### config.mk
export PLATFORM = ihp-sg13g2
export DESIGN_NAME = reaction_judge
export DESIGN_NICKNAME = d
export VERILOG_FILES = /design/src/rtl/reaction_judge_pkg.sv /design/src/rtl/press_edge.sv /design/src/rtl/reaction_judge.sv
export SDC_FILE = /design/constraint.sdc
export NUM_CORES = 1
export LEC_CHECK = 0
export ABC_AREA = 1
export BUFFER_PORTS_ARGS = -buffer_cell sg13g2_buf_2
export CORE_ASPECT_RATIO = 1.1
export CORE_UTILIZATION = 58
export CTS_BUF_LIST = sg13g2_buf_8
export DETAILED_ROUTE_END_ITERATION = 7
export PLACE_DENSITY = 0.86
export SYNTH_ARGS = -nofsm -noshare
export SYNTH_HDL_FRONTEND = slang
export SYNTH_SLANG_ARGS = --single-unit
### constraint.sdc
create_clock -name clock -period 3.8 [get_ports clock]
set_input_delay 0.38 -clock clock [delete_from_list [all_inputs] [get_ports clock]]
set_output_delay 0.38 -clock clock [all_outputs]
set_load 0.02 [all_outputs]
### src/rtl/reaction_judge_pkg.sv
// Shared types for the reaction judge: round FSM states and press verdicts.
package reaction_judge_pkg;

  localparam int LIVES_W = 4;

  typedef enum logic [2:0] {
    IDLE,
    ARM,
    WAIT,
    RESULT,
    OVER
  } state_t;

  typedef enum logic [1:0] {
    NONE,
    CORRECT,
    WRONG,
    TIMEOUT
  } verdict_t;

endpackage

### src/rtl/press_edge.sv
// Registers the button bank and produces a registered rising-edge mask.
module press_edge #(
  parameter int WIDTH = 4
) (
  input  logic             clock,
  input  logic             reset,
  input  logic [WIDTH-1:0] buttons,
  output logic [WIDTH-1:0] rise
);

  logic [WIDTH-1:0] buttons_q;

  // history register and registered rise mask, updated every cycle
  always_ff @(posedge clock or posedge reset) begin
    if (reset) begin
      buttons_q <= '0;
      rise      <= '0;
    end else begin
      buttons_q <= buttons;
      rise      <= buttons & ~buttons_q;
    end
  end

endmodule

### src/rtl/reaction_judge.sv
// Round judge: arms a round, judges the first press or window expiry,
// and tracks score, lives and the shrinking round window.
module reaction_judge
  import reaction_judge_pkg::*;
#(
  parameter int NUM_BUTTONS  = 4,
  parameter int IDX_W        = $clog2(NUM_BUTTONS),
  parameter int SCORE_W      = 8,
  parameter int LIVES        = 3,
  parameter int ROUND_TICKS  = 1000,
  parameter int MIN_TICKS    = 200,
  parameter int SPEEDUP_STEP = 50,
  parameter int TICK_W       = 16
) (
  input  logic                   clock,
  input  logic                   reset,
  input  logic                   start,
  input  logic                   tick,
  input  logic [IDX_W-1:0]       target,
  input  logic [NUM_BUTTONS-1:0] buttons,
  output logic                   new_round,
  output logic                   round_active,
  output logic                   correct,
  output logic                   wrong,
  output logic                   timeout,
  output logic [SCORE_W-1:0]     score,
  output logic [LIVES_W-1:0]     lives,
  output logic                   game_over
);

  state_t                   state;
  state_t                   state_next;
  verdict_t                 judge;
  logic [NUM_BUTTONS-1:0]   rise;
  logic [NUM_BUTTONS-1:0]   target_mask;
  logic [IDX_W-1:0]         target_q;
  logic [TICK_W-1:0]        window;
  logic [TICK_W-1:0]        window_next;
  logic [TICK_W-1:0]        countdown;
  logic                     buttons_idle;

  press_edge #(.WIDTH(NUM_BUTTONS)) u_press_edge (
    .clock   (clock),
    .reset   (reset),
    .buttons (buttons),
    .rise    (rise)
  );

  assign buttons_idle = (buttons == '0);
  assign target_mask  = {{(NUM_BUTTONS-1){1'b0}}, 1'b1} << target_q;
  assign new_round    = (state == ARM) && buttons_idle;
  assign round_active = (state == WAIT);
  assign game_over    = (state == OVER);

  // verdict of the current WAIT cycle; a press beats a coincident expiry
  always_comb begin
    judge = NONE;
    if (rise == target_mask) begin
      judge = CORRECT;
    end else if (rise != '0) begin
      judge = WRONG;
    end else if (tick && (countdown <= TICK_W'(1))) begin
      judge = TIMEOUT;
    end else begin
      judge = NONE;
    end
  end

  // shrink the window after a correct round, clamped at the floor
  always_comb begin
    window_next = window;
    if (SPEEDUP_STEP == 0) begin
      window_next = window;
    end else if ({1'b0, window} >= (TICK_W+1)'(MIN_TICKS + SPEEDUP_STEP)) begin
      window_next = window - TICK_W'(SPEEDUP_STEP);
    end else begin
      window_next = TICK_W'(MIN_TICKS);
    end
  end

  // next-state logic
  always_comb begin
    state_next = state;
    case (state)
      IDLE:    if (start) state_next = ARM; else state_next = IDLE;
      ARM:     if (buttons_idle) state_next = WAIT; else state_next = ARM;
      WAIT:    if (judge != NONE) state_next = RESULT; else state_next = WAIT;
      RESULT:  if (lives == '0) state_next = OVER; else state_next = ARM;
      OVER:    if (start) state_next = ARM; else state_next = OVER;
      default: state_next = IDLE;
    endcase
  end

  // state register plus round, score and lives bookkeeping; pulses land in RESULT
  always_ff @(posedge clock or posedge reset) begin
    if (reset) begin
      state     <= IDLE;
      target_q  <= '0;
      window    <= TICK_W'(ROUND_TICKS);
      countdown <= '0;
      score     <= '0;
      lives     <= '0;
      correct   <= 1'b0;
      wrong     <= 1'b0;
      timeout   <= 1'b0;
    end else begin
      state   <= state_next;
      correct <= 1'b0;
      wrong   <= 1'b0;
      timeout <= 1'b0;
      case (state)
        IDLE, OVER: begin
          if (start) begin
            score  <= '0;
            lives  <= LIVES_W'(LIVES);
            window <= TICK_W'(ROUND_TICKS);
          end
        end
        ARM: begin
          if (buttons_idle) begin
            target_q  <= target;
            countdown <= window;
          end
        end
        WAIT: begin
          case (judge)
            CORRECT: begin
              correct <= 1'b1;
              window  <= window_next;
              if (score != '1) score <= score + SCORE_W'(1);
            end
            WRONG: begin
              wrong <= 1'b1;
              if (lives != '0) lives <= lives - LIVES_W'(1);
            end
            TIMEOUT: begin
              timeout <= 1'b1;
              if (lives != '0) lives <= lives - LIVES_W'(1);
            end
            NONE: begin
              if (tick && (countdown != '0)) countdown <= countdown - TICK_W'(1);
            end
            default: ;
          endcase
        end
        default: ;
      endcase
    end
  end

endmodule

### ihp-sg13g2_excerpts/config.mk
# Some lines of ihp-sg13g2/config.mk
# The design's config.mk overrides what is set with ?=.
export DONT_USE_CELLS += \
sg13g2_lgcp_1 \
sg13g2_sighold \
sg13g2_slgcp_1 \
sg13g2_dfrbp_2
export IO_PLACER_V ?= Metal2
export IO_PLACER_H ?= Metal3
export CORE_MARGIN ?= 17.5
export PLACE_DENSITY ?= 0.65
export MIN_ROUTING_LAYER    ?= Metal2
export MAX_ROUTING_LAYER    ?= Metal5
### ihp-sg13g2_excerpts/tech.lef
# Some lines of ihp-sg13g2/lef/sg13g2_tech.lef
LAYER Metal2
  TYPE ROUTING ;
  DIRECTION VERTICAL ;
  PITCH 0.48 ;
  WIDTH 0.20 ;
END Metal2
LAYER Metal3
  TYPE ROUTING ;
  DIRECTION HORIZONTAL ;
  PITCH 0.42 ;
  WIDTH 0.20 ;
END Metal3
LAYER Metal4
  TYPE ROUTING ;
  DIRECTION VERTICAL ;
  PITCH 0.48 ;
  WIDTH 0.20 ;
END Metal4
LAYER Metal5
  TYPE ROUTING ;
  DIRECTION HORIZONTAL ;
  PITCH 0.42 ;
  WIDTH 0.20 ;
END Metal5
# Some lines of ihp-sg13g2/lef/sg13g2_stdcell.lef
SITE CoreSite
  CLASS CORE ;
  SIZE 0.48 BY 3.78 ;
END CoreSite
### ihp-sg13g2_excerpts/setRC.tcl
# Some lines of ihp-sg13g2/setRC.tcl
# Resistance in kohm and capacitance in pF, per um of wire. Final timing uses extracted values instead.
set_layer_rc -layer Metal2 -resistance 2.53519E-03 -capacitance 1.69121E-04
set_layer_rc -layer Metal3 -resistance 1.54329E-03 -capacitance 1.82832E-04
set_layer_rc -layer Metal4 -resistance 6.31424E-04 -capacitance 1.66454E-04
set_layer_rc -layer Metal5 -resistance 6.84051E-04 -capacitance 8.57431E-05
set_wire_rc -signal -resistance 2.07259E-03 -capacitance 1.73072E-04
set_wire_rc -clock -resistance 2.48603E-03 -capacitance 1.44812E-04
### ihp-sg13g2_excerpts/cells.lib
/* Parts of the Liberty data used for synthesis and timing (excerpt, values as in the source). It
   holds, for a selection of cell families, the type with the most total area after synthesis (run
   1). Some cells of the worst setup path after synthesis (run 1) are included. Some of that path's
   arcs have their delay table, in full. Further tables are examples, with their first few index
   points only. Everything else is left out. */
/* ihp-sg13g2/lib/sg13g2_stdcell_typ_1p20V_25C.lib */
library (sg13g2_stdcell_typ_1p20V_25C) {
  delay_model : table_lookup;
  capacitive_load_unit (1,pf);
  leakage_power_unit : "1pW";
  time_unit : "1ns";
  voltage_unit : "1V";
  input_threshold_pct_fall : 50;
  input_threshold_pct_rise : 50;
  nom_temperature : 25;
  nom_voltage : 1.2;
  output_threshold_pct_fall : 50;
  output_threshold_pct_rise : 50;
  slew_lower_threshold_pct_fall : 20;
  slew_lower_threshold_pct_rise : 20;
  slew_upper_threshold_pct_fall : 80;
  slew_upper_threshold_pct_rise : 80;
  operating_conditions (sg13g2_stdcell_typ_1p20V_25C) {
    process : 1;
    temperature : 25;
    voltage : 1.2;
  }
  lu_table_template (TIMING_DELAY_7x7ds1) {
    variable_1 : input_net_transition;
    variable_2 : total_output_net_capacitance;
  }
  power_lut_template (passive_POWER_7x1ds1) {
    variable_1 : input_transition_time;
  }
  cell (sg13g2_a21oi_1) {
    area : 9.072;
    cell_leakage_power : 114.477;
    pin (Y) {
      direction : "output";
      function : "!((A1*A2)+B1)";
    }
    pin (A1) {
      direction : "input";
      capacitance : 0.00301392;
    }
    pin (A2) {
      direction : "input";
      capacitance : 0.00304949;
    }
    pin (B1) {
      direction : "input";
      capacitance : 0.00287829;
    }
  }
  cell (sg13g2_dfrbpq_1) {
    area : 48.9888;
    cell_leakage_power : 510.516;
    pin (Q) {
      direction : "output";
      function : "IQ";
    }
    pin (CLK) {
      direction : "input";
      capacitance : 0.00276968;
      internal_power () {
        rise_power (passive_POWER_7x1ds1) {
          index_1 ("0.0186, 0.0966");
          values ( \
            "0.0110468, 0.0106605" \
          );
        }
      }
    }
    pin (D) {
      direction : "input";
      capacitance : 0.00141962;
    }
    pin (RESET_B) {
      direction : "input";
      capacitance : 0.00508666;
    }
    ff (IQ,IQN) {
      clear : "RESET_B'";
      clocked_on : "CLK";
      next_state : "D";
    }
  }
  cell (sg13g2_inv_1) {
    area : 5.4432;
    pin (Y) {
      direction : "output";
      function : "!(A)";
      timing () {
        related_pin : "A";
        timing_sense : negative_unate;
        timing_type : combinational;
        cell_rise (TIMING_DELAY_7x7ds1) {
          index_1 ("0.0186, 0.0966, 0.174, 0.3294, 0.6408, 1.263, 2.5074");
          index_2 ("0.001, 0.0234, 0.039, 0.0648, 0.108, 0.18, 0.3");
          values ( \
            "0.0205647, 0.0848969, 0.128137, 0.199515, 0.318905, 0.518173, 0.849492", \
            "0.0398334, 0.127379, 0.172342, 0.243951, 0.363448, 0.563548, 0.894211", \
            "0.0494593, 0.16103, 0.211237, 0.285953, 0.405855, 0.604919, 0.93662", \
            "0.06145, 0.213087, 0.276414, 0.363301, 0.491278, 0.693125, 1.02497", \
            "0.0755205, 0.288689, 0.374069, 0.487653, 0.64212, 0.86334, 1.20383", \
            "0.0904964, 0.386189, 0.508826, 0.663145, 0.869187, 1.1435, 1.52963", \
            "0.103076, 0.507299, 0.680755, 0.904929, 1.19043, 1.56201, 2.05537" \
          );
        }
      }
    }
    pin (A) {
      direction : "input";
      capacitance : 0.00286745;
    }
  }
  cell (sg13g2_nand2_1) {
    area : 7.2576;
    cell_leakage_power : 81.2456;
    pin (Y) {
      direction : "output";
      function : "!(A*B)";
    }
    pin (A) {
      direction : "input";
      capacitance : 0.00288593;
    }
    pin (B) {
      direction : "input";
      capacitance : 0.00297812;
    }
  }
  cell (sg13g2_nand4_1) {
    area : 10.8864;
    pin (Y) {
      direction : "output";
      function : "!(A*B*C*D)";
      timing () {
        related_pin : "D";
        timing_sense : negative_unate;
        timing_type : combinational;
        cell_fall (TIMING_DELAY_7x7ds1) {
          index_1 ("0.0186, 0.0966, 0.174, 0.3294, 0.6408, 1.263, 2.5074");
          index_2 ("0.001, 0.0234, 0.039, 0.0648, 0.108, 0.18, 0.3");
          values ( \
            "0.0829563, 0.26089, 0.383439, 0.585524, 0.924268, 1.4886, 2.429", \
            "0.108794, 0.289985, 0.412895, 0.615797, 0.954387, 1.51909, 2.45905", \
            "0.1265, 0.313436, 0.436884, 0.639755, 0.978807, 1.54337, 2.48389", \
            "0.15249, 0.354015, 0.480567, 0.684932, 1.02435, 1.58912, 2.53059", \
            "0.187634, 0.422377, 0.557601, 0.77073, 1.11463, 1.68012, 2.62139", \
            "0.228723, 0.531543, 0.685669, 0.918641, 1.28188, 1.86062, 2.80524", \
            "0.284925, 0.693449, 0.885356, 1.15815, 1.56272, 2.18255, 3.1595" \
          );
        }
      }
    }
    pin (A) {
      direction : "input";
      capacitance : 0.00287103;
    }
    pin (B) {
      direction : "input";
      capacitance : 0.00301034;
    }
    pin (C) {
      direction : "input";
      capacitance : 0.00302907;
    }
    pin (D) {
      direction : "input";
      capacitance : 0.00299934;
    }
  }
  cell (sg13g2_nor2_1) {
    area : 7.2576;
    cell_leakage_power : 82.9235;
    pin (Y) {
      direction : "output";
      function : "!(A+B)";
    }
    pin (A) {
      direction : "input";
      capacitance : 0.00304068;
    }
    pin (B) {
      direction : "input";
      capacitance : 0.00291906;
    }
  }
}
==> Word-level counts from Yosys, hierarchy flattened <==
Cells that the tools add are included.
{ "word_totals": {"regBits": 60, "output_inout_bits": 18, "input_bits": 10, "elab_cells": 88} }
{ "classes": {"n_mux": 31, "n_eq_ne": 17, "n_addsub": 4, "n_reduce_logical": 20, "bitwise_logic": 2, "shift": 1, "magnitude_cmp": 2} }
{ "op_table": {"columns": ["cell", "n"], "rows": [
  ["2-to-1 mux 16 bit", 6],
  ["one-hot mux 16 bit (2 select lines)", 2],
  ["2-to-1 mux 8 bit", 3],
  ["greater-or-equal comparator 16 x 8 -> 1 bit, second input constant", 1],
  ["less-or-equal comparator 16 x 1 -> 1 bit, second input constant", 1],
  ["one-hot mux 8 bit (2 select lines)", 1],
  ["nonzero test 16 bit", 1],
  ["subtractor 16 x 1 -> 16 bit, second input constant", 1],
  ["subtractor 16 x 6 -> 16 bit, second input constant", 1],
  ["one-hot mux 3 bit (5 select lines)", 1],
  ["2-to-1 mux 4 bit", 3],
  ["AND reduction 4 bit", 3],
  ["!= test 2 x 1 -> 1 bit, second input constant", 5],
  ["adder 8 x 1 -> 8 bit, second input constant", 1],
  ["zero test 4 bit", 2],
  ["2-to-1 mux 1 bit", 8],
  ["2-to-1 mux 2 bit", 4],
  ["!= test 8 bit, second input constant", 1],
  ["one-hot mux 4 bit (2 select lines)", 1],
  ["nonzero test 4 bit", 2],
  ["== test 3 x 2 -> 1 bit, second input constant", 2],
  ["2-to-1 mux 3 bit", 2],
  ["!= test 2 bit, second input constant", 3],
  ["nonzero test 2 bit", 3],
  ["other kinds (15)", 19]
]} }

==> Longest topological paths before layout <==
Gate-level depths: netlist (run 1).
{ "depth": {"word_depth": 9, "depth_mapped": 11, "mapped_depth_nobuf": 10} }

==> By module <==
From an unflattened synthesis (run 1), not the netlist that was laid out.
{ "unflattened": {"cells_unflattened": 428, "hier_area_um2": 5893.0} }
{ "modules_own_cells": {"columns": ["mod", "seq_area_each_um2", "instances", "cells_each", "area_per_inst_um2"], "rows": [
  ["reaction_judge", 2498.4, 1, 411, 5423.1],
  ["press_edge", 391.9, 1, 17, 469.9]
]} }

==> Worst setup path before layout (run 1) <==
Ideal clock, no wire load.
{ "synth_timing": {"kind": "input to output", "from": "input port buttons[3]", "to": "output port new_round", "path_slack_ns": 2.603, "required_ns": 3.420, "arrival_time_ns": 0.817, "cell_stages": 3, "path_buffers": 0, "cell_sequence": "inv_1 -> nand4_1 -> nor2_1"} }
{ "synth_via": {"elab_chain_len": 2} }
{ "synth_lines": {"columns": ["element", "line_no", "text"], "rows": [
  ["start: declaration", "reaction_judge.sv:20", "input logic [NUM_BUTTONS-1:0] buttons,"],
  ["zero test 4 bit", "reaction_judge.sv:49", "assign buttons_idle = (buttons == '0);"],
  ["logical AND 1 bit", "reaction_judge.sv:51", "assign new_round = (state == ARM) && buttons_idle;"],
  ["end: declaration", "reaction_judge.sv:21", "output logic new_round,"]
]} }
No other way between the ends.

==> Worst setup path after layout (run 1) <==
{ "layout_timing": {"from": "register state[0]", "to": "output port round_active"} }
{ "layout_via": {"elab_chain_len": 1} }
{ "layout_lines": {"columns": ["element", "line_no", "text"], "rows": [
  ["start: declaration", "reaction_judge.sv:31", "state_t state;"],
  ["start signal: assignment", "reaction_judge.sv:107", "state <= state_next;"],
  ["== test 3 x 2 -> 1 bit", "reaction_judge.sv:52", "assign round_active = (state == WAIT);"],
  ["end: declaration", "reaction_judge.sv:22", "output logic round_active,"]
]} }
No other way between the ends.

==> Cells and area after synthesis (run 1), for the excerpt's cell types <==
{ "synth_cells_by_type": {"columns": ["lib_cell", "n", "area_um2"], "rows": [
  ["dfrbpq_1", 59, 2890.3],
  ["nand2_1", 166, 1204.8],
  ["nor2_1", 43, 312.1],
  ["a21oi_1", 21, 190.5],
  ["inv_1", 32, 174.2],
  ["nand4_1", 2, 21.8],
  ["other types (23)", 109, 1133.9],
  ["total", 432, 5927.5]
]} }

==> Worst setup path after synthesis (run 1), arc by arc <==
Ideal clock, no wire load.
{ "synth_path_start": {"kind": "input to output", "input_arrival_ns": 0.3800} }
{ "synth_path_arcs": {"columns": ["lib_cell", "pins", "edge_in_out", "input_transition_ns", "load_cap_pF", "cell_delay_ns", "out_arrival_ns"], "rows": [
  ["inv_1", "A -> Y", "fall -> rise", 0.0000, 0.0061, 0.0294, 0.4094],
  ["nand4_1", "D -> Y", "rise -> fall", 0.0292, 0.0088, 0.1489, 0.5583],
  ["nor2_1", "B -> Y", "fall -> rise", 0.1334, 0.0302, 0.2586, 0.8169]
]} }
{ "synth_capture": {"arrival_time_ns": 0.8169, "required_ns": 3.4200, "path_slack_ns": 2.6031} }

==> metrics.txt, run 1 <==
status=complete, but fails checks; violations in the final reports=max-fanout violations; largest driver fanout on the critical path=8; count of hold buffers inserted by post-cts repair=0; sequential fraction of the synthesis area=48.76%; Routed wire per std cell=21.68 µm; via count of the first global-routing pass=2,873; Initial Util=60.50%; overall die area=18,530 µm²; minimum setup slack among reg-to-reg paths=2.07 ns; Net Count, Synth=442; netlist area before placement=5928 µm²; Hold Crit Depth=1; via density per instance=5.933; Row Count=27; antenna viol nets, final=0; # DRC=0; core area=9798 µm²; initial antenna violation count=0; worst setup margin=2.059 ns; r2r worst-path depth=10; share of final-layout standard cells stronger than drive strength 1=12.60%; startpoint class of the critical path=register; DR pass1 iterations=4; CTS-repair resized insts=0; total overflow reported by the global router=0; worst min-delay path startpoint=u_press_edge.buttons_q[0]; pin count of the biggest net entering global routing=17; switch share=26.22%; clock share of power=25.3%; Nets=499; flip-flop and latch count after synthesis=59; clock skew=0.004075 ns; postcts setup bufs=0; Reg clk slew, reported paths=0.03 ns; Fin. Hold Viols=0; Worst Path Arrival=1.36 ns; transition time of the tightest slew-check pin=0.3083 ns; post-layout min period=1.741 ns; total count of max-transition violations in the final report=0; Vias=2,919; path type of the worst min-delay path=register to register; cts bufs inserted=17; leakage component of the power=229.2 nW; global-route wire length before repair=17,750 µm; endpoint type of the worst setup path=output port; Chip Height=141.0 µm; CTS Buffer Depth=2; Internal=0.001479 W; Routed Wire Length=10,670 µm; clock tree from TritonCTS=built; RSZ-0062 raised after global routing=false; primary flip-flop cell chosen by synthesis mapping=sg13g2_dfrbpq_1; Gate power share=20.9%; post-synthesis instance total=432; number of tap cells added at floorplan=0; Final Cycle Share=45.81%; DRT iter0 DRCs=213; worst slack at placement=2.070 ns; switching power summed over all nets=0.0005257 W; insertion delay to the later sink of the worst-skew pair=0.22 ns; Rel. slew slack=87.70%; CTS sink count=59; mean area per synthesized cell=13.72 µm²; Yosys Warn Count=1; post-synth top area cell=sg13g2_dfrbpq_1; required time at the endpoint of the critical path=3.42 ns; quantity of I/O buffers inserted on ports=27; HPWL after detailed placement=7855 µm; worst IR drop on VDD=5023 µV; Setup TNS=0 ns; WS Path Type=register to output port; number of distinct library cells after synthesis=29; startpoint of the worst-slack reg-to-reg timing path=state[0]; max-fanout violation count=1; top area cells in the synthesized netlist=sg13g2_dfrbpq_1 49%, sg13g2_nand2_1 20%, sg13g2_nor2_1 5.3%; maximum capacitance violations=0; total track usage=8.494%; commonest non-fill, non-tap cell in the layout=sg13g2_nand2_1; commonest non-fill, non-tap cells in the layout=166 x sg13g2_nand2_1, 59 x sg13g2_dfrbpq_1, 43 x sg13g2_nor2_1, 37 x sg13g2_inv_1, 27 x sg13g2_buf_2; post-synth top area share=48.76%; diode count=0; area delta synth->final=12.27%; Reg power frac=53.8%; die outline width=131.4 µm; destination of the worst register-to-register timing path=score[5]; H-tree depth=4; pwr/cell area=301.3 nW/µm²; routability-driven placement congestion ratio=0.4544; Hold Crit Endpoint=u_press_edge.rise[0]; total of endpoints with negative setup slack in the final report=0; Fmax achieved=574.4 MHz; number of I/O pins=28; cell at the root of the clock tree=sg13g2_buf_8
routing by layer:
metal | vias to the layer above | global-route usage (%) | wire, µm
Metal1 | 1532 | - | -
Metal2 | 1284 | 23.87 | 5799
Metal3 | 101 | 11.57 | 4197
Metal4 | 2 | 0.3107 | 655
Metal5 | - | 0 | 16
cell usage after synthesis, types with 3 or more instances:
master / number
sg13g2_nand2_1: 166
sg13g2_dfrbpq_1: 59
sg13g2_nor2_1: 43
sg13g2_inv_1: 32
sg13g2_a21oi_1: 21
sg13g2_o21ai_1: 20
sg13g2_nand3_1: 19
sg13g2_nor3_1: 10
sg13g2_nand2b_1: 9
sg13g2_nor2_2: 6
sg13g2_nor2b_1: 5
sg13g2_xnor2_1: 5
sg13g2_buf_1: 4
sg13g2_nand2_2: 4
sg13g2_a22oi_1: 3
sg13g2_buf_4: 3
sg13g2_xor2_1: 3
flip-flops by register name, summed over array words and instances (netlist names):
register and cells:
timeout 1, u_press_edge.rise 4, countdown 16, window 15, lives 4, target_q 2, u_press_edge.buttons_q 4, correct 1
state 3, wrong 1, score 8
worst max-delay path: stages (launching register included):
cell	delay [ns]
sg13g2_dfrbpq_1	0.19
sg13g2_inv_1	0.05
sg13g2_nand3_1	0.26
sg13g2_buf_1	0.24
sg13g2_inv_1	0.08
sg13g2_buf_1	0.16
sg13g2_buf_2	0.15
worst max path at each step:
stage                         from            to  slack, ns
after floorplan              reset       correct       2.18
after detailed placement  state[0]      score[5]       2.07
after global placement    state[0]  countdown[8]       2.16
final                     state[0]  round_active       2.06
after CTS                 state[0]  round_active       2.03
after global routing      state[0]      score[5]       1.84
power groups by stage:
stage	Combinational, W	Sequential (W)	Clock, W
floorplan	0.000309	0.00107	0
global placement	0.000395	0.00108	0
detailed placement	0.000410	0.00108	0
CTS	0.000418	0.00108	0.000514
global route	0.000474	0.00109	0.000542
finish	0.000420	0.00108	0.000507
cells by family after synthesis:
group                     after synthesis  synth area share, %
DFF                                    59                48.76
and+or+nand+nor                       274                36.55
muxes                                   2               0.6122
xor gates and xnor gates                8                1.959
AOI/OAI and AO/OA                      46                7.283
buffers and inverters                  43                4.836
stage by stage:
stage          utilization (%)  hold WS (ns)  power [W]  std cells  area, µm²
6_report                 67.93        0.2295   0.002005        492       6655
5_1_grt                  67.93        0.2310   0.002104        492       6655
4_1_cts                  67.93        0.2293   0.002010        492       6655
3_5_place_dp             63.56        0.2220   0.001494        470       6227
3_3_place_gp             63.56        0.2225   0.001471        470       6227
2_1_floorplan                -        0.2183   0.001381        432       5928
cell type report:
cell class	instances	area (µm²)
fill	496	3143
sequential	59	2890
multi-input combinational	330	2751
clock buffer	17	401.0
timing repair buffer	47	390.1
inverter	34	196.0
clock inverter	5	27.22
Note: power is estimated with default switching activity, not from simulation.
==> run 2: changes to the inputs <==
ABC_AREA = 0   (was 1)
clock period = 1.7 ns   (was 3.8 ns; I/O delays follow)
==> run 2 against run 1 <==
The run still ends with max-fanout violations unresolved. Critical path depth up 1. Wire length down 3.4%. Cell count down 13%. Clock-buffer cell count unchanged. Setup slack worse by 1.8 ns. Hold slack worse by 0.18 ns. Critical path type is now register to register.
==> metrics.txt, run 2 <==
status=complete, but fails checks (unchanged); violations in the final reports=max-fanout violations (unchanged); endpoint type of the worst setup path=register (was output port); Routed Wire Length=10,300 µm (was 10,670 µm); commonest non-fill, non-tap cells in the layout=59 x sg13g2_dfrbpq_1, 51 x sg13g2_o21ai_1, 32 x sg13g2_nor2_1, 32 x sg13g2_buf_1, 30 x sg13g2_buf_2 (was 166 x sg13g2_nand2_1, 59 x sg13g2_dfrbpq_1, 43 x sg13g2_nor2_1, 37 x sg13g2_inv_1, 27 x sg13g2_buf_2); post-synth top area share=50.73% (was 48.76%); peak-usage layer in the global routing report=Metal2 (unchanged); cts bufs inserted=17 (unchanged); commonest non-fill, non-tap cell in the layout=sg13g2_dfrbpq_1 (was sg13g2_nand2_1); largest delay contributor family on the critical path=simple AND/OR/NAND/NOR gates (was buffers and inverters); pwr/cell area=647.4 nW/µm² (was 301.3 nW/µm²); RSZ-0062 raised after global routing=false (unchanged); number of tap cells added at floorplan=0 (unchanged); number of distinct library cells after synthesis=33 (was 29); clock skew=0.003248 ns (was 0.004075 ns); Cell Area, Placed=6051 µm² (was 6227 µm²); Routed wire per std cell=23.95 µm (was 21.68 µm); Tot Pwr=0.004205 W (was 0.002005 W); Net Count, Synth=369 (was 442); path type of the worst min-delay path=input port to register (was register to register); insertion delay to the later sink of the worst-skew pair=0.22 ns (about the same); Metal2 global-route usage=22.74% (was 23.87%); WS Path Type=register to register (was register to output port); cell at the root of the clock tree=sg13g2_buf_8 (unchanged); flip-flop count of the largest register after layout=16 (unchanged); number of I/O pins=28 (unchanged); quantity of I/O buffers inserted on ports=27 (unchanged); routability-driven placement congestion ratio=0.4560 (was 0.4544); area delta synth->final=14.01% (was 12.27%); flip-flop and latch count after synthesis=59 (unchanged); Nets=437 (was 499); clock tree from TritonCTS=built (unchanged); biggest registers after layout=countdown (16), window (15), score (8) (unchanged); Worst Path Arrival=1.58 ns (was 1.36 ns); max incr delay on CP=0.28 ns (was 0.26 ns); via count of the first global-routing pass=2,773 (was 2,873); startpoint class of the critical path=register (unchanged); Setup TNS=0 ns (unchanged); Initial Util=59.33% (was 60.50%); # DRC=0 (unchanged); total of endpoints with negative setup slack in the final report=0 (unchanged); pin count of the biggest net entering global routing=17 (unchanged); post-layout min period=1.482 ns; Metal3 Wirelength=4076 µm (was 4197 µm); CTS sink count=59 (unchanged); core area=9602 µm² (was 9798 µm²); transition time of the tightest slew-check pin=0.3128 ns (was 0.3083 ns); slowest cell on the critical path=sg13g2_or4_1 (was sg13g2_nand3_1); diode count=0 (unchanged); maximum capacitance violations=0 (unchanged); largest register by flop count=countdown (unchanged); mean area per synthesized cell=15.87 µm² (was 13.72 µm²); H-tree depth=4 (unchanged); sequential fraction of the synthesis area=50.73% (was 48.76%); antenna viol nets, final=0 (unchanged); initial antenna violation count=0 (unchanged); total overflow reported by the global router=0 (unchanged); die outline width=129.5 µm (was 131.4 µm); primary flip-flop cell chosen by synthesis mapping=sg13g2_dfrbpq_1 (unchanged); crit path cell chain=or4_1 -> or2_1 -> or4_1 -> nand3_1 -> buf_1 -> buf_1 -> o21ai_1 (was inv_1 -> nand3_1 -> buf_1 -> inv_1 -> buf_1 -> buf_2); fraction of Metal3 tracks used by global routing=11.47% (was 11.57%); Fin. Hold Viols=0 (unchanged); Yosys Warn Count=1 (unchanged); Util after Layout=67.65% (was 67.93%); count of hold buffers inserted by post-cts repair=0 (unchanged); worst setup margin=0.2184 ns (was 2.059 ns); CTS Buffer Depth=2 (unchanged); Chip Height=138.9 µm (was 141.0 µm); Row Count=27 (unchanged); Fmax achieved=675.0 MHz; max-fanout violation count=1 (unchanged); GR Layer Usage Metal4=0.2535% (was 0.3107%); worst slack at placement=0.1700 ns (was 2.070 ns); DR pass1 iterations=4 (unchanged); total track usage=8.343% (was 8.494%); HPWL after detailed placement=7812 µm (was 7855 µm); share of final-layout standard cells stronger than drive strength 1=12.33% (was 12.60%); routed wire length on Metal4=654 µm (was 655 µm); leakage component of the power=228.8 nW (was 229.2 nW); post-synth top area cell=sg13g2_dfrbpq_1 (unchanged); Routed Metal2 length=5569 µm (was 5799 µm); overall die area=17,990 µm² (was 18,530 µm²); Vias=2,845 (was 2,919); worst IR drop on VDD=4838 µV (was 5023 µV); required time at the endpoint of the critical path=1.80 ns (was 3.42 ns); via density per instance=6.616 (was 5.933); post-synthesis instance total=359 (was 432); most frequent cell after synthesis=sg13g2_dfrbpq_1 (was sg13g2_nand2_1); DRT iter0 DRCs=333 (was 213); netlist area before placement=5697 µm² (was 5928 µm²); global-route wire length before repair=16,950 µm (was 17,750 µm); Final Cycle Share=87.15%; top area cells in the synthesized netlist=sg13g2_dfrbpq_1 51%, sg13g2_o21ai_1 8.1%, sg13g2_nor2_1 4.1% (was sg13g2_dfrbpq_1 49%, sg13g2_nand2_1 20%, sg13g2_nor2_1 5.3%); Rel. slew slack=87.53% (was 87.70%); largest driver fanout on the critical path=8 (unchanged); Reg clk slew, reported paths=0.03 ns (about the same); Design Area, Final=6496 µm² (was 6655 µm²); minimum setup slack among reg-to-reg paths=0.22 ns (was 2.07 ns); top post-synthesis cells by count=59 x sg13g2_dfrbpq_1, 51 x sg13g2_o21ai_1, 32 x sg13g2_nor2_1 (was 166 x sg13g2_nand2_1, 59 x sg13g2_dfrbpq_1, 43 x sg13g2_nor2_1); sum of buffers and inverters on the critical path=2 (was 5); total count of max-transition violations in the final report=0 (unchanged)
==> run 2: cell count changes after synthesis, moves of 7 or more <==
cell / delta
sg13g2_and2_1: +15
sg13g2_nand3_1: -7
sg13g2_nor2_1: -11
sg13g2_o21ai_1: +31
sg13g2_a21o_1: +7
sg13g2_nor4_1: +11
sg13g2_nor3_1: +13
sg13g2_inv_1: -10
sg13g2_nand2_1: -144
==> run 2: worst paths after layout <==
check | start | end | cells after the start
max | countdown[8] | countdown[5] | 7
min | buttons[2] | u_press_edge.buttons_q[2] | 1
max reg2reg | countdown[8] | countdown[5] | 7
min reg2reg | u_press_edge.buttons_q[0] | u_press_edge.rise[0] | 1
max in group asynchronous | reset | u_press_edge.rise[2] | 4
min in group asynchronous | reset | correct | 2
==> run 2: power breakdown <==
part	total, W	switching (W)	internal [W]
Combinational	0.000703	0.000433	0.000269
Clock	0.00113	0.000395	0.000733
Sequential	0.00237	0.000166	0.00221
==> run 2: metal layers <==
layer	vias up	share of wire, %
Metal1	1450	-
Metal2	1273	54
Metal3	122	40
Metal4	0	6.3
Metal5	-	0
==> run 2: area by class of cell <==
class	count	area [µm²]
Clock buffer	17	401.0
Clock inverter	5	27.22
Fill cell	471	3106
Inverter	22	119.8
Multi-Input combinational cell	264	2538
Sequential cell	59	2890
Timing Repair Buffer	63	518.9
==> run 2: cells by family after synthesis <==
group,count (synthesis),synth area share [%]
multiplexers,5,1.592
AND/OR/NAND/NOR,165,26.78
AO/OA/AOI/OAI,91,15.41
XOR/XNOR,3,0.7644
flip-flops,59,50.73
buffers and inverters,36,4.714
==> run 2: stage by stage <==
step	cells	hold WS, ns
finish	430	0.04615
global route	430	0.02437
CTS	428	0.03697
detailed placement	406	0.2213
global placement	406	0.2164
floorplan	359	0.2022
==> run 2: timing repair <==
item,in CTS,in global routing
setup buffers,0,2
gates resized for setup,0,0
endpoints found under the setup margin,0,5
hold endpoints to repair,0,0
==> run 3: changes to the inputs <==
CORE_MARGIN = 30   (was default)
==> run 3 against run 2 <==
The flow still finishes with violations (max-fanout violations). Total power down 0.63%. Sequential cell count stayed put. Cell count did not move. Sequential share of layout area up 0.087 points. Setup slack worse by 0.012 ns. Hold slack gained 0.0041 ns. Largest power group unchanged.
==> metrics.txt, run 3 (synthesis gave the netlist of run 2 again) <==
total of endpoints with negative setup slack in the final report=0 (unchanged); H-tree depth=4 (unchanged); destination of the worst register-to-register timing path=countdown[5] (unchanged); cell at the root of the clock tree=sg13g2_buf_8 (unchanged); startpoint class of the critical path=register (unchanged); DR pass1 iterations=4 (unchanged); diode count=0 (unchanged); violations in the final reports=max-fanout violations (unchanged); Routed Metal2 length=6132 µm (was 5569 µm); total overflow reported by the global router=0 (unchanged); Metal3 Wirelength=4187 µm (was 4076 µm); leakage component of the power=232.3 nW (was 228.8 nW); endpoint type of the worst setup path=register (unchanged); flip-flop count of the largest register after layout=16 (unchanged); insertion delay to the later sink of the worst-skew pair=0.22 ns (about the same); Routed Wire Length=10,800 µm (was 10,300 µm); clock skew=0.004265 ns (was 0.003248 ns); Design Area, Final=6483 µm² (was 6496 µm²); Hold Crit Depth=1 (unchanged); total track usage=6.135% (was 8.343%); Tot Pwr=0.004178 W (was 0.004205 W); Nets=437 (unchanged); RSZ-0062 raised after global routing=false (unchanged); Final Cycle Share=87.85% (was 87.15%); filler-free cell count of the finished design=430 (unchanged); Setup TNS=0 ns (unchanged); antenna viol nets, final=0 (unchanged); clock tree from TritonCTS=built (unchanged); Worst Hold Slack=0.05024 ns (was 0.04615 ns); initial antenna violation count=0 (unchanged); largest delay contributor family on the critical path=simple AND/OR/NAND/NOR gates (unchanged); largest driver fanout on the critical path=8 (unchanged); CTS sink count=59 (unchanged); via density per instance=6.481 (was 6.616); share of final-layout standard cells stronger than drive strength 1=11.40% (was 12.33%); number of tap cells added at floorplan=0 (unchanged); commonest non-fill, non-tap cells in the layout=59 x sg13g2_dfrbpq_1, 51 x sg13g2_o21ai_1, 36 x sg13g2_buf_1, 32 x sg13g2_nor2_1 (was 59 x sg13g2_dfrbpq_1, 51 x sg13g2_o21ai_1, 32 x sg13g2_nor2_1, 32 x sg13g2_buf_1, 30 x sg13g2_buf_2); area delta synth->final=13.79% (was 14.01%); cell repeated most along the worst path=sg13g2_o21ai_1; # DRC=0 (unchanged); Reg clk slew, reported paths=0.03 ns (about the same); Vias=2,787 (was 2,845); WS Path Type=register to register (unchanged); Routed wire per std cell=25.11 µm (was 23.95 µm); via count of the first global-routing pass=2,732 (was 2,773); top sig layer=Metal4 (unchanged); required time at the endpoint of the critical path=1.79 ns (was 1.80 ns); Cell Area, Placed=6055 µm² (was 6051 µm²); pwr/cell area=644.5 nW/µm² (was 647.4 nW/µm²); Rel. slew slack=85.36% (was 87.53%); routability-driven placement congestion ratio=0.4970 (was 0.4560); commonest non-fill, non-tap cell in the layout=sg13g2_dfrbpq_1 (unchanged); HPWL after detailed placement=8388 µm (was 7812 µm); startpoint of the worst-slack reg-to-reg timing path=u_press_edge.rise[2] (was countdown[8]); die outline width=154.5 µm (was 129.5 µm); Hold Crit Endpoint=u_press_edge.buttons_q[3] (was u_press_edge.buttons_q[2]); maximum capacitance violations=0 (unchanged); Initial Util=59.33% (unchanged); transition time of the tightest slew-check pin=0.3670 ns (was 0.3128 ns); post-layout min period=1.493 ns (was 1.482 ns); quantity of I/O buffers inserted on ports=27 (unchanged); Chip Height=163.9 µm (was 138.9 µm); total count of max-transition violations in the final report=0 (unchanged); count of hold buffers inserted by post-cts repair=0 (unchanged); Row Count=27 (unchanged); number of placed instances, taps included=408 (was 406); CTS Buffer Depth=2 (unchanged); Fin. Hold Viols=0 (unchanged); overall die area=25,330 µm² (was 17,990 µm²); r2r worst-path depth=7 (unchanged); path type of the worst min-delay path=input port to register (unchanged); worst IR drop on VDD=4098 µV (was 4838 µV); core area=9602 µm² (unchanged); CTS-repair resized insts=0 (unchanged); worst min-delay path startpoint=buttons[3] (was buttons[2]); postcts setup bufs=0 (unchanged); status=complete, but fails checks (unchanged); slowest cell on the critical path=sg13g2_nand3_1 (was sg13g2_or4_1); minimum setup slack among reg-to-reg paths=0.21 ns (was 0.22 ns); DRT iter0 DRCs=231 (was 333); max-fanout violation count=1 (unchanged); biggest registers after layout=countdown (16), window (15), score (8) (unchanged); max incr delay on CP=0.27 ns (was 0.28 ns); pin count of the biggest net entering global routing=17 (unchanged); crit path cell chain=nor3_1 -> nand2_1 -> a21oi_1 -> nand3_1 -> buf_1 -> o21ai_1 -> o21ai_1 (was or4_1 -> or2_1 -> or4_1 -> nand3_1 -> buf_1 -> buf_1 -> o21ai_1); Worst Path Arrival=1.59 ns (was 1.58 ns); routed wire length on Metal4=479 µm (was 654 µm); sum of buffers and inverters on the critical path=1 (was 2); largest register by flop count=countdown (unchanged); cts bufs inserted=17 (unchanged); global-route wire length before repair=17,500 µm (was 16,950 µm); Fmax achieved=669.6 MHz (was 675.0 MHz); number of I/O pins=28 (unchanged)
[run 3: per-layer routing]
| layer | vias up | track usage (%) |
|---|---|---|
| Metal5 | - | 0 |
| Metal4 | 0 | 0.1095 |
| Metal3 | 83 | 8.382 |
| Metal2 | 1258 | 17.19 |
| Metal1 | 1446 | - |
[run 3: worst max path at each step]
stage	startpoint	endpoint	cells past startpoint
after global placement	window[2]	window[14]	6
after floorplan	reset	correct	1
final	u_press_edge.rise[2]	countdown[5]	7
after CTS	window[2]	window[14]	6
after global routing	window[2]	window[14]	6
after detailed placement	u_press_edge.rise[2]	countdown[5]	7
[run 3: where the power goes]
| group | switching, W | internal [W] |
|---|---|---|
| Clock | 0.000389 | 0.000733 |
| Sequential | 0.000163 | 0.00221 |
| Combinational | 0.000426 | 0.000260 |
| Total | 0.000978 | 0.00320 |
[run 3: worst register-to-register path, delay by kind of cell (launching register included)]
| kind | cells | stage delay, ns |
|---|---|---|
| simple gates | 3 | 0.61 |
| compound gates | 3 | 0.35 |
| buf+inv | 1 | 0.21 |
| flops | 1 | 0.19 |
[run 3: per-stage QoR]
step | util (%) | setup slack, ns
after CTS | 67.52 | 0.2369
after detailed placement | 63.06 | 0.2525
after floorplan | - | 0.2873
final | 67.52 | 0.2065
after global placement | 63.06 | 0.2880
after global routing | 67.52 | 0.04753
[run 3: area by class of cell]
cell class	count	area (µm²)
sequential	59	2890
timing repair buffer	63	506.2
clock inverter	5	27.22
clock buffer	17	401.0
fill	466	3119
multi-input combinational	264	2538
inverter	22	119.8
